--- src/rtl/seq_addsub.sv ---
// Multi-cycle adder/subtractor: processes CHUNK bits per clock, LSB chunk first.
// Subtraction is performed as A + ~B + ~Cin, so Cout=1 in subtract mode means
// "no borrow". The result, Cout and Ovf are only updated on the final chunk,
// so the outputs never show partial sums.
module seq_addsub #(
    parameter int WIDTH = 16,
    parameter int CHUNK = 4
) (
    input  logic             clk,
    input  logic             rst,
    input  logic             start,
    input  logic             sub,
    input  logic [WIDTH-1:0] A,
    input  logic [WIDTH-1:0] B,
    input  logic             Cin,
    output logic [WIDTH-1:0] S,
    output logic             Cout,
    output logic             Ovf,
    output logic             busy,
    output logic             done
);

    localparam int N     = WIDTH / CHUNK;
    localparam int IDX_W = (N > 1) ? $clog2(N) : 1;

    typedef enum logic [1:0] {
        IDLE = 2'd0,
        RUN  = 2'd1,
        DONE = 2'd2
    } state_t;

    state_t state_q, state_d;

    // Latched operands (B already conditioned for subtract) and working sum
    logic [WIDTH-1:0] a_q, a_d;
    logic [WIDTH-1:0] b_q, b_d;
    logic [WIDTH-1:0] work_q, work_d;
    logic             carry_q, carry_d;
    logic [IDX_W-1:0] idx_q, idx_d;

    // Architecturally visible result registers
    logic [WIDTH-1:0] s_q, s_d;
    logic             cout_q, cout_d;
    logic             ovf_q, ovf_d;

    // Chunk datapath
    logic [N-1:0]     chunk_hit;
    logic [CHUNK-1:0] a_chunk;
    logic [CHUNK-1:0] b_chunk;
    logic [CHUNK:0]   chunk_sum;
    logic [WIDTH-1:0] work_merged;
    logic             last_chunk;
    logic             msb_carry_in;

    // One-hot decode of the chunk currently being processed
    for (genvar gi = 0; gi < N; gi++) begin : g_hit
        assign chunk_hit[gi] = (idx_q == IDX_W'(gi));
    end

    assign last_chunk = (idx_q == IDX_W'(N - 1));

    // Select the active operand chunk, add it, and merge the sum into the working word
    always_comb begin
        a_chunk     = '0;
        b_chunk     = '0;
        work_merged = work_q;
        for (int i = 0; i < N; i++) begin
            if (chunk_hit[i]) begin
                a_chunk = a_q[i*CHUNK +: CHUNK];
                b_chunk = b_q[i*CHUNK +: CHUNK];
            end
        end
        chunk_sum = {1'b0, a_chunk} + {1'b0, b_chunk} + {{CHUNK{1'b0}}, carry_q};
        for (int i = 0; i < N; i++) begin
            if (chunk_hit[i]) begin
                work_merged[i*CHUNK +: CHUNK] = chunk_sum[CHUNK-1:0];
            end
        end
    end

    // Sum bit = a ^ b ^ carry_in, so the carry into the MSB can be recovered from the MSB sum bit
    assign msb_carry_in = a_q[WIDTH-1] ^ b_q[WIDTH-1] ^ work_merged[WIDTH-1];

    // Next-state and datapath update for the IDLE -> RUN -> DONE sequence
    always_comb begin
        state_d = state_q;
        a_d     = a_q;
        b_d     = b_q;
        work_d  = work_q;
        carry_d = carry_q;
        idx_d   = idx_q;
        s_d     = s_q;
        cout_d  = cout_q;
        ovf_d   = ovf_q;
        case (state_q)
            IDLE: begin
                if (start) begin
                    a_d     = A;
                    b_d     = sub ? ~B : B;
                    carry_d = sub ^ Cin;
                    work_d  = '0;
                    idx_d   = '0;
                    state_d = RUN;
                end
            end
            RUN: begin
                work_d  = work_merged;
                carry_d = chunk_sum[CHUNK];
                idx_d   = idx_q + 1'b1;
                if (last_chunk) begin
                    s_d     = work_merged;
                    cout_d  = chunk_sum[CHUNK];
                    ovf_d   = msb_carry_in ^ chunk_sum[CHUNK];
                    idx_d   = '0;
                    state_d = DONE;
                end
            end
            DONE: begin
                state_d = IDLE;
            end
            default: begin
                state_d = IDLE;
            end
        endcase
    end

    // State and datapath registers with synchronous reset
    always_ff @(posedge clk) begin
        if (rst) begin
            state_q <= IDLE;
            a_q     <= '0;
            b_q     <= '0;
            work_q  <= '0;
            carry_q <= 1'b0;
            idx_q   <= '0;
            s_q     <= '0;
            cout_q  <= 1'b0;
            ovf_q   <= 1'b0;
        end else begin
            state_q <= state_d;
            a_q     <= a_d;
            b_q     <= b_d;
            work_q  <= work_d;
            carry_q <= carry_d;
            idx_q   <= idx_d;
            s_q     <= s_d;
            cout_q  <= cout_d;
            ovf_q   <= ovf_d;
        end
    end

    assign S    = s_q;
    assign Cout = cout_q;
    assign Ovf  = ovf_q;
    assign busy = (state_q == RUN);
    assign done = (state_q == DONE);

endmodule

--- config.mk ---
export PLATFORM = asap7
export DESIGN_NAME = seq_addsub
export DESIGN_NICKNAME = d
export VERILOG_FILES = /design/src/rtl/seq_addsub.sv
export SDC_FILE = /design/constraint.sdc
export NUM_CORES = 1
export LEC_CHECK = 0
export ABC_CLOCK_PERIOD_IN_PS = 620
export BUFFER_PORTS_ARGS = -buffer_cell BUFx2_ASAP7_75t_R
export CAP_MARGIN = 20
export CORE_MARGIN = 1
export CORE_UTILIZATION = 50
export CORNER = TC
export DETAILED_ROUTE_END_ITERATION = 12
export GPL_ROUTABILITY_DRIVEN = 0
export HOLD_SLACK_MARGIN = 6.0
export PLACE_DENSITY = 0.77
export SLEW_MARGIN = 25
export SYNTH_ARGS = -nofsm -noshare
export SYNTH_HDL_FRONTEND = slang
export SYNTH_SLANG_ARGS = --single-unit
--- constraint.sdc ---
# times in ps, capacitances in fF
create_clock -name clk -period 620 [get_ports clk]
set_input_delay 31 -clock clk [delete_from_list [all_inputs] [get_ports clk]]
set_output_delay 31 -clock clk [all_outputs]
set_load 10 [all_outputs]
==> metrics.txt, run 1 <==
pwr dens=5420 mW/mm^2; Leakage=52.4 nW; sequential group share of total power=44.4%; Worst R2R Setup Slack=62 ps; switching share of total power=27.2%; cell area after synthesis=50.4 sq um; clock root buffer=BUFx2; Clk network pwr share=35.8%; WP data required=671 ps; clock sink count=67; largest net degree at the start of global routing=45; final hold vios=0; Logic pwr share=19.7%; RSZ-0062 raised after global routing=no; f_max=1790 MHz; initial DRC count=117; Tcrit/Tclk final=90.1%; highest layer used for signal routing=M5; Final WS setup=61.6 ps; total grt overflow=0; row cnt=36; drt wl/cell=1.60 microns; Slew @ Worst Pin=177 ps; commonest non-fill, non-tap cell in the layout=BUFx2; dpl hpwl=609 microns; main flop type after synthesis=DFFHQNx1; Unique masters post-synth=32; synthesized instance count=379; GR Util All Layers=7.15%; worst relative slew slack=44.6%; area of the multi-input gates=26.2 sq um; ANT cells=0; Min-Delay Path Class=in -> reg; vias in the first global route=3,186; CTS Buf Count=9; syn nets=419; Post-CTS Hold Fix Bufs=14; WL M3=423 microns; Worst Setup SP=idx_q[1]; WL M4=56 microns; fraction of registers with async set/reset=0%; register area=19.5 sq um; vias post-DR=3,319; outcome=finished clean; Antenna Violating Nets Remaining=0; Final Setup Violations=0; Max clock buf depth=2; share of cells above drive strength 1=49.2%; Vias per Instance=6.35; hold_sp=A[4]; fill count=511; initial cell density of the core=51.9%; DRT Pass-1 Iters=3; Die Footprint=145 sq um; TNS Setup=0 ps; Die Ht=12.0 microns; final net count=486; M2 wire length=317 microns; Net Switching=0.0860 mW; Core ar.=97.1 sq um; Final Slew Violations=0; critical path launch point type=flip-flop; Worst Skew=6.45 ps; Internal=0.231 mW; Area Growth Syn to Fin=15.9%; Final Critical Period=558 ps; synth warn=1; Yosys reg bits=67; Ports=57; Max Cap Violations=0; Peak VDD IR=0.00204 V; critical path type=reg -> reg; beginning of the worst register-to-register path=idx_q[1]; Die W=12.0 microns; most frequent cells in the layout=89 x BUFx2, 67 x DFFHQNx1, 61 x NAND2x1, 58 x OA211x2, 37 x INVx1; critical path arrival=609 ps; post-detailed-routing wire length=837 microns; CP Max Fanout=19; CTS tree=built; Setup WS pre-CTS=68.7 ps; CTS HTree Levels=3; Remaining DRCs=0; first-pass GRT wire length=1390 microns; Skew-Pair Late Insertion Delay=64 ps; Synth Area per Inst=0.133 sq um; Seq/Total Area, Yosys=38.7%; Clock Pin Slew Worst Setup and Hold Paths=38 ps; input/output buffers=56; Worst setup EP type=flip-flop; setup bufs post-CTS=0; post_cts resized=0; worst hold slack=12.6 ps
## cell families (layout without fill, tap and decap cells)
group           after synthesis  in the layout  share of synthesized area (%)
buf+inv                      72            144                           9.22
simple gates                119            119                           21.8
fa+ha+maj                     3              3                           1.21
flops                        67             67                           38.7
xor+xnor                     20             20                           6.36
compound gates               98             98                           22.7
## power by group through the flow
stage / Clock (mW) / Sequential, mW / Combinational [mW]
after detailed placement: 0 / 0.146 / 0.0596
after global routing: 0.119 / 0.141 / 0.0653
after global placement: 0 / 0.146 / 0.0591
final: 0.113 / 0.141 / 0.0624
after floorplan: 0 / 0.146 / 0.0537
after CTS: 0.114 / 0.141 / 0.0613
## through the flow
step / instances / util, % / instance area [sq um] / power [mW]
2_1_floorplan: 379 / - / 50.4 / 0.199
3_3_place_gp: 483 / 56.1 / 54.4 / 0.206
3_5_place_dp: 483 / 56.1 / 54.4 / 0.206
4_1_cts: 513 / 59.4 / 57.7 / 0.316
5_1_grt: 523 / 60.2 / 58.4 / 0.325
6_report: 523 / 60.2 / 58.4 / 0.317
## registers in the layout (all words and copies together) (netlist names), 2 cells and up
name and flops:
S 16, a_q 16, b_q 16, work_q 12, idx_q 2, state_q 2
## Yosys cell counts (9+ instances only)
library cell | instances | area [sq um]
XOR2x2 | 9 | 1.44
INVx1 | 37 | 1.62
NOR2x1 | 10 | 0.875
AND2x2 | 15 | 1.31
XNOR2x2 | 11 | 1.76
DFFHQNx1 | 67 | 19.5
OAI22x1 | 10 | 1.46
BUFx2 | 19 | 1.39
NAND2x1 | 61 | 5.34
OA211x2 | 58 | 6.77
OR2x2 | 9 | 0.787
OA21x2 | 11 | 1.12
## routing by layer
metal  global-route usage [%]  up-vias
M4                       2.39       44
M2                       15.0     1731
M3                       14.4      136
M1                          -     1408
M7                          0        -
M6                          0        0
M5                       3.06        0
## final cells by class
type | count | share of cell area, %
Tap cell | 72 | 3.59
Timing Repair Buffer | 87 | 11.0
Sequential cell | 67 | 33.4
Clock buffer | 14 | 3.52
Multi-Input combinational cell | 240 | 44.9
Inverter | 41 | 3.19
Clock inverter | 2 | 0.324
## final timing paths
check / to / depth (start not counted)
worst max-delay path: Ovf / 10
worst min-delay path: a_q[4] / 3
worst max register to register: Ovf / 10
worst min register to register: carry_q / 1
## critical path: stages, from the launching register on
cell and delay [ps]:
DFFHQNx1 114, BUFx3 55, NAND2x1 15, OA211x2 39, NOR2x1 21, AO32x1 37
OAI22x1 18, FAx1 136, XNOR2x2 54, XNOR2x2 29, OA211x2 24
(Power assumes the default switching activity.)
==> run 2: changes to the inputs <==
Settings changed: CORE_UTILIZATION 50 to 33, GPL_TIMING_DRIVEN from default to 0, PLACE_DENSITY 0.77 to 0.57.
==> run 2 against run 1 <==
  * Count of clock-buffer cells in the layout did not move
  * Largest cell class unchanged
  * Clock skew decreased by 2.6 ps
  * Sequential share of layout area shrank 0.67 points
  * Global-route usage is 0.89 points lower
  * Total power down 4.8%
  * Routed wire length rose by 21%
  * Combinational power grew 4.8%
==> metrics.txt, run 2 (same netlist as run 1, synthesis figures left out) <==
Final Critical Period=530 ps (was 558 ps); initial cell density of the core=33.7% (was 51.9%); ANT cells=0 (unchanged); drt wl/cell=1.84 microns (was 1.60 microns); vias post-DR=3,411 (was 3,319); Remaining DRCs=0 (unchanged); Clock Pin Slew Worst Setup and Hold Paths=20 ps (was 38 ps); RSZ-0062 raised after global routing=no (unchanged); critical path type=reg -> reg (unchanged); final hold vios=0 (unchanged); input/output buffers=55 (was 56); share of cells above drive strength 1=50.1% (was 49.2%); Area Growth Syn to Fin=18.2% (was 15.9%); clock sink count=67 (unchanged); hold_sp=rst (was A[4]); most frequent cells in the layout=85 x BUFx2, 67 x DFFHQNx1, 61 x NAND2x1, 58 x OA211x2, 37 x INVx1 (was 89 x BUFx2, 67 x DFFHQNx1, 61 x NAND2x1, 58 x OA211x2, 37 x INVx1); beginning of the worst register-to-register path=idx_q[1] (unchanged); Slew @ Worst Pin=172 ps (was 177 ps); Die Footprint=206 sq um (was 145 sq um); placed cell areas=57.1 sq um (was 54.4 sq um); GR Util All Layers=6.26% (was 7.15%); Final Setup Violations=0 (unchanged); clock root buffer=BUFx4 (was BUFx2); Worst Skew=3.88 ps (was 6.45 ps); DRT Pass-1 Iters=4 (was 3); Max clock buf depth=2 (unchanged); Min-Delay Path Class=in -> reg (unchanged); Worst setup EP type=flip-flop (unchanged); cell area after layout=59.6 sq um (was 58.4 sq um); Core ar.=150 sq um (was 97.1 sq um); Max Cap Violations=0 (unchanged); commonest non-fill, non-tap cell in the layout=BUFx2 (unchanged); vias in the first global route=3,348 (was 3,186); post_cts resized=0 (unchanged); largest net degree at the start of global routing=11 (was 45); dpl hpwl=774 microns (was 609 microns); Leakage=54.1 nW (was 52.4 nW); Final Slew Violations=0 (unchanged); Tcrit/Tclk final=85.5% (was 90.1%); CP Max Fanout=10 (was 19); TNS Setup=0 ps (unchanged); Vias per Instance=6.21 (was 6.35); fill count=750 (was 511); Skew-Pair Late Insertion Delay=63 ps (was 64 ps); total grt overflow=0 (unchanged); Worst Setup SP=idx_q[1] (unchanged); Antenna Violating Nets Remaining=0 (unchanged); Peak VDD IR=0.00126 V (was 0.00204 V); Die W=14.4 microns (was 12.0 microns); CTS tree=built (unchanged); pwr dens=5050 mW/mm^2 (was 5420 mW/mm^2); post-detailed-routing wire length=1010 microns (was 837 microns); final net count=496 (was 486); CTS Buf Count=9 (unchanged); critical path arrival=589 ps (was 609 ps); f_max=1890 MHz (was 1790 MHz); WP data required=679 ps (was 671 ps); row cnt=45 (was 36); critical path launch point type=flip-flop (unchanged); CTS HTree Levels=3 (unchanged); first-pass GRT wire length=1610 microns (was 1390 microns); Die Ht=14.4 microns (was 12.0 microns); outcome=finished clean (unchanged); initial DRC count=59 (was 117); Ports=57 (unchanged); worst relative slew slack=46.3% (was 44.6%)
-- run 2: cell count changes in the layout (fill, tap and decap cells not counted) --
cell     delta
BUFx4f      +3
INVx6       -1
BUFx12f     +1
BUFx24      -2
BUFx10      +1
INVx3       -1
BUFx6f      +2
BUFx2       -4
BUFx4       +9
-- run 2: power breakdown --
part / total (mW) / switching [mW] / leakage (nW) / internal [mW]
registers: 0.141 / 0.00493 / 14.9 / 0.136
logic: 0.0654 / 0.0335 / 36.9 / 0.0319
clock network: 0.0946 / 0.0426 / 2.27 / 0.0520
total: 0.301 / 0.0810 / 54.1 / 0.220
-- run 2: metal layers --
layer / wire [microns] / up-vias / GRT usage (%) / part of all wire (%)
M1: - / 1426 / - / -
M2: 409 / 1800 / 12.8 / 40
M3: 493 / 145 / 12.6 / 49
M4: 65 / 40 / 2.57 / 6.4
M5: 42 / 0 / 2.58 / 4.2
M6: 0 / 0 / 0 / 0
M7: 0 / - / 0 / 0
-- run 2: worst paths after layout --
path | depth (start not counted) | slack (ps) | endpoint
worst max-delay path | 14 | 90 | Ovf
worst min-delay path | 3 | 13 | idx_q[1]
worst max register to register | 14 | 90 | Ovf
worst min register to register | 1 | 53 | carry_q
-- run 2: metrics by stage --
stage / power (mW) / hold slack, ps / setup WS [ps] / instances / util (%)
final: 0.301 / 13.2 / 89.9 / 549 / 39.9
after global routing: 0.311 / 8.67 / 77.1 / 549 / 39.9
after CTS: 0.304 / 10.4 / 92.1 / 549 / 39.9
after detailed placement: 0.211 / 53.2 / 97.0 / 524 / 38.1
after global placement: 0.211 / 53.6 / 95.0 / 524 / 38.1
after floorplan: 0.199 / 50.4 / 132 / 379 / -
-- run 2: timing repair --
item	4_1_cts	5_1_grt
hold buffers	11	0
hold endpoints to repair	11	0
setup buffers	0	0
-- run 2: layout make-up --
class | count | area (sq um) | area share, %
Clock buffer | 14 | 1.76 | 2.96
Inverter | 41 | 1.87 | 3.13
Tap cell | 90 | 2.62 | 4.40
Timing Repair Buffer | 66 | 4.81 | 8.07
Sequential cell | 67 | 19.5 | 32.8
Multi-Input combinational cell | 240 | 26.2 | 44.0
Buffer | 31 | 2.78 | 4.67
-- run 2: critical path, cell delays in order, from the launching register on --
cell and delay [ps]:
DFFHQNx1 75, BUFx12f 30, BUFx4f 25, BUFx3 30, NAND2x1 12, OA211x2 36
AO21x1 29, FAx1 39, OA21x2 32, OAI22x1 14, FAx1 65, BUFx2 35
XNOR2x2 34, XNOR2x2 34, OA211x2 30
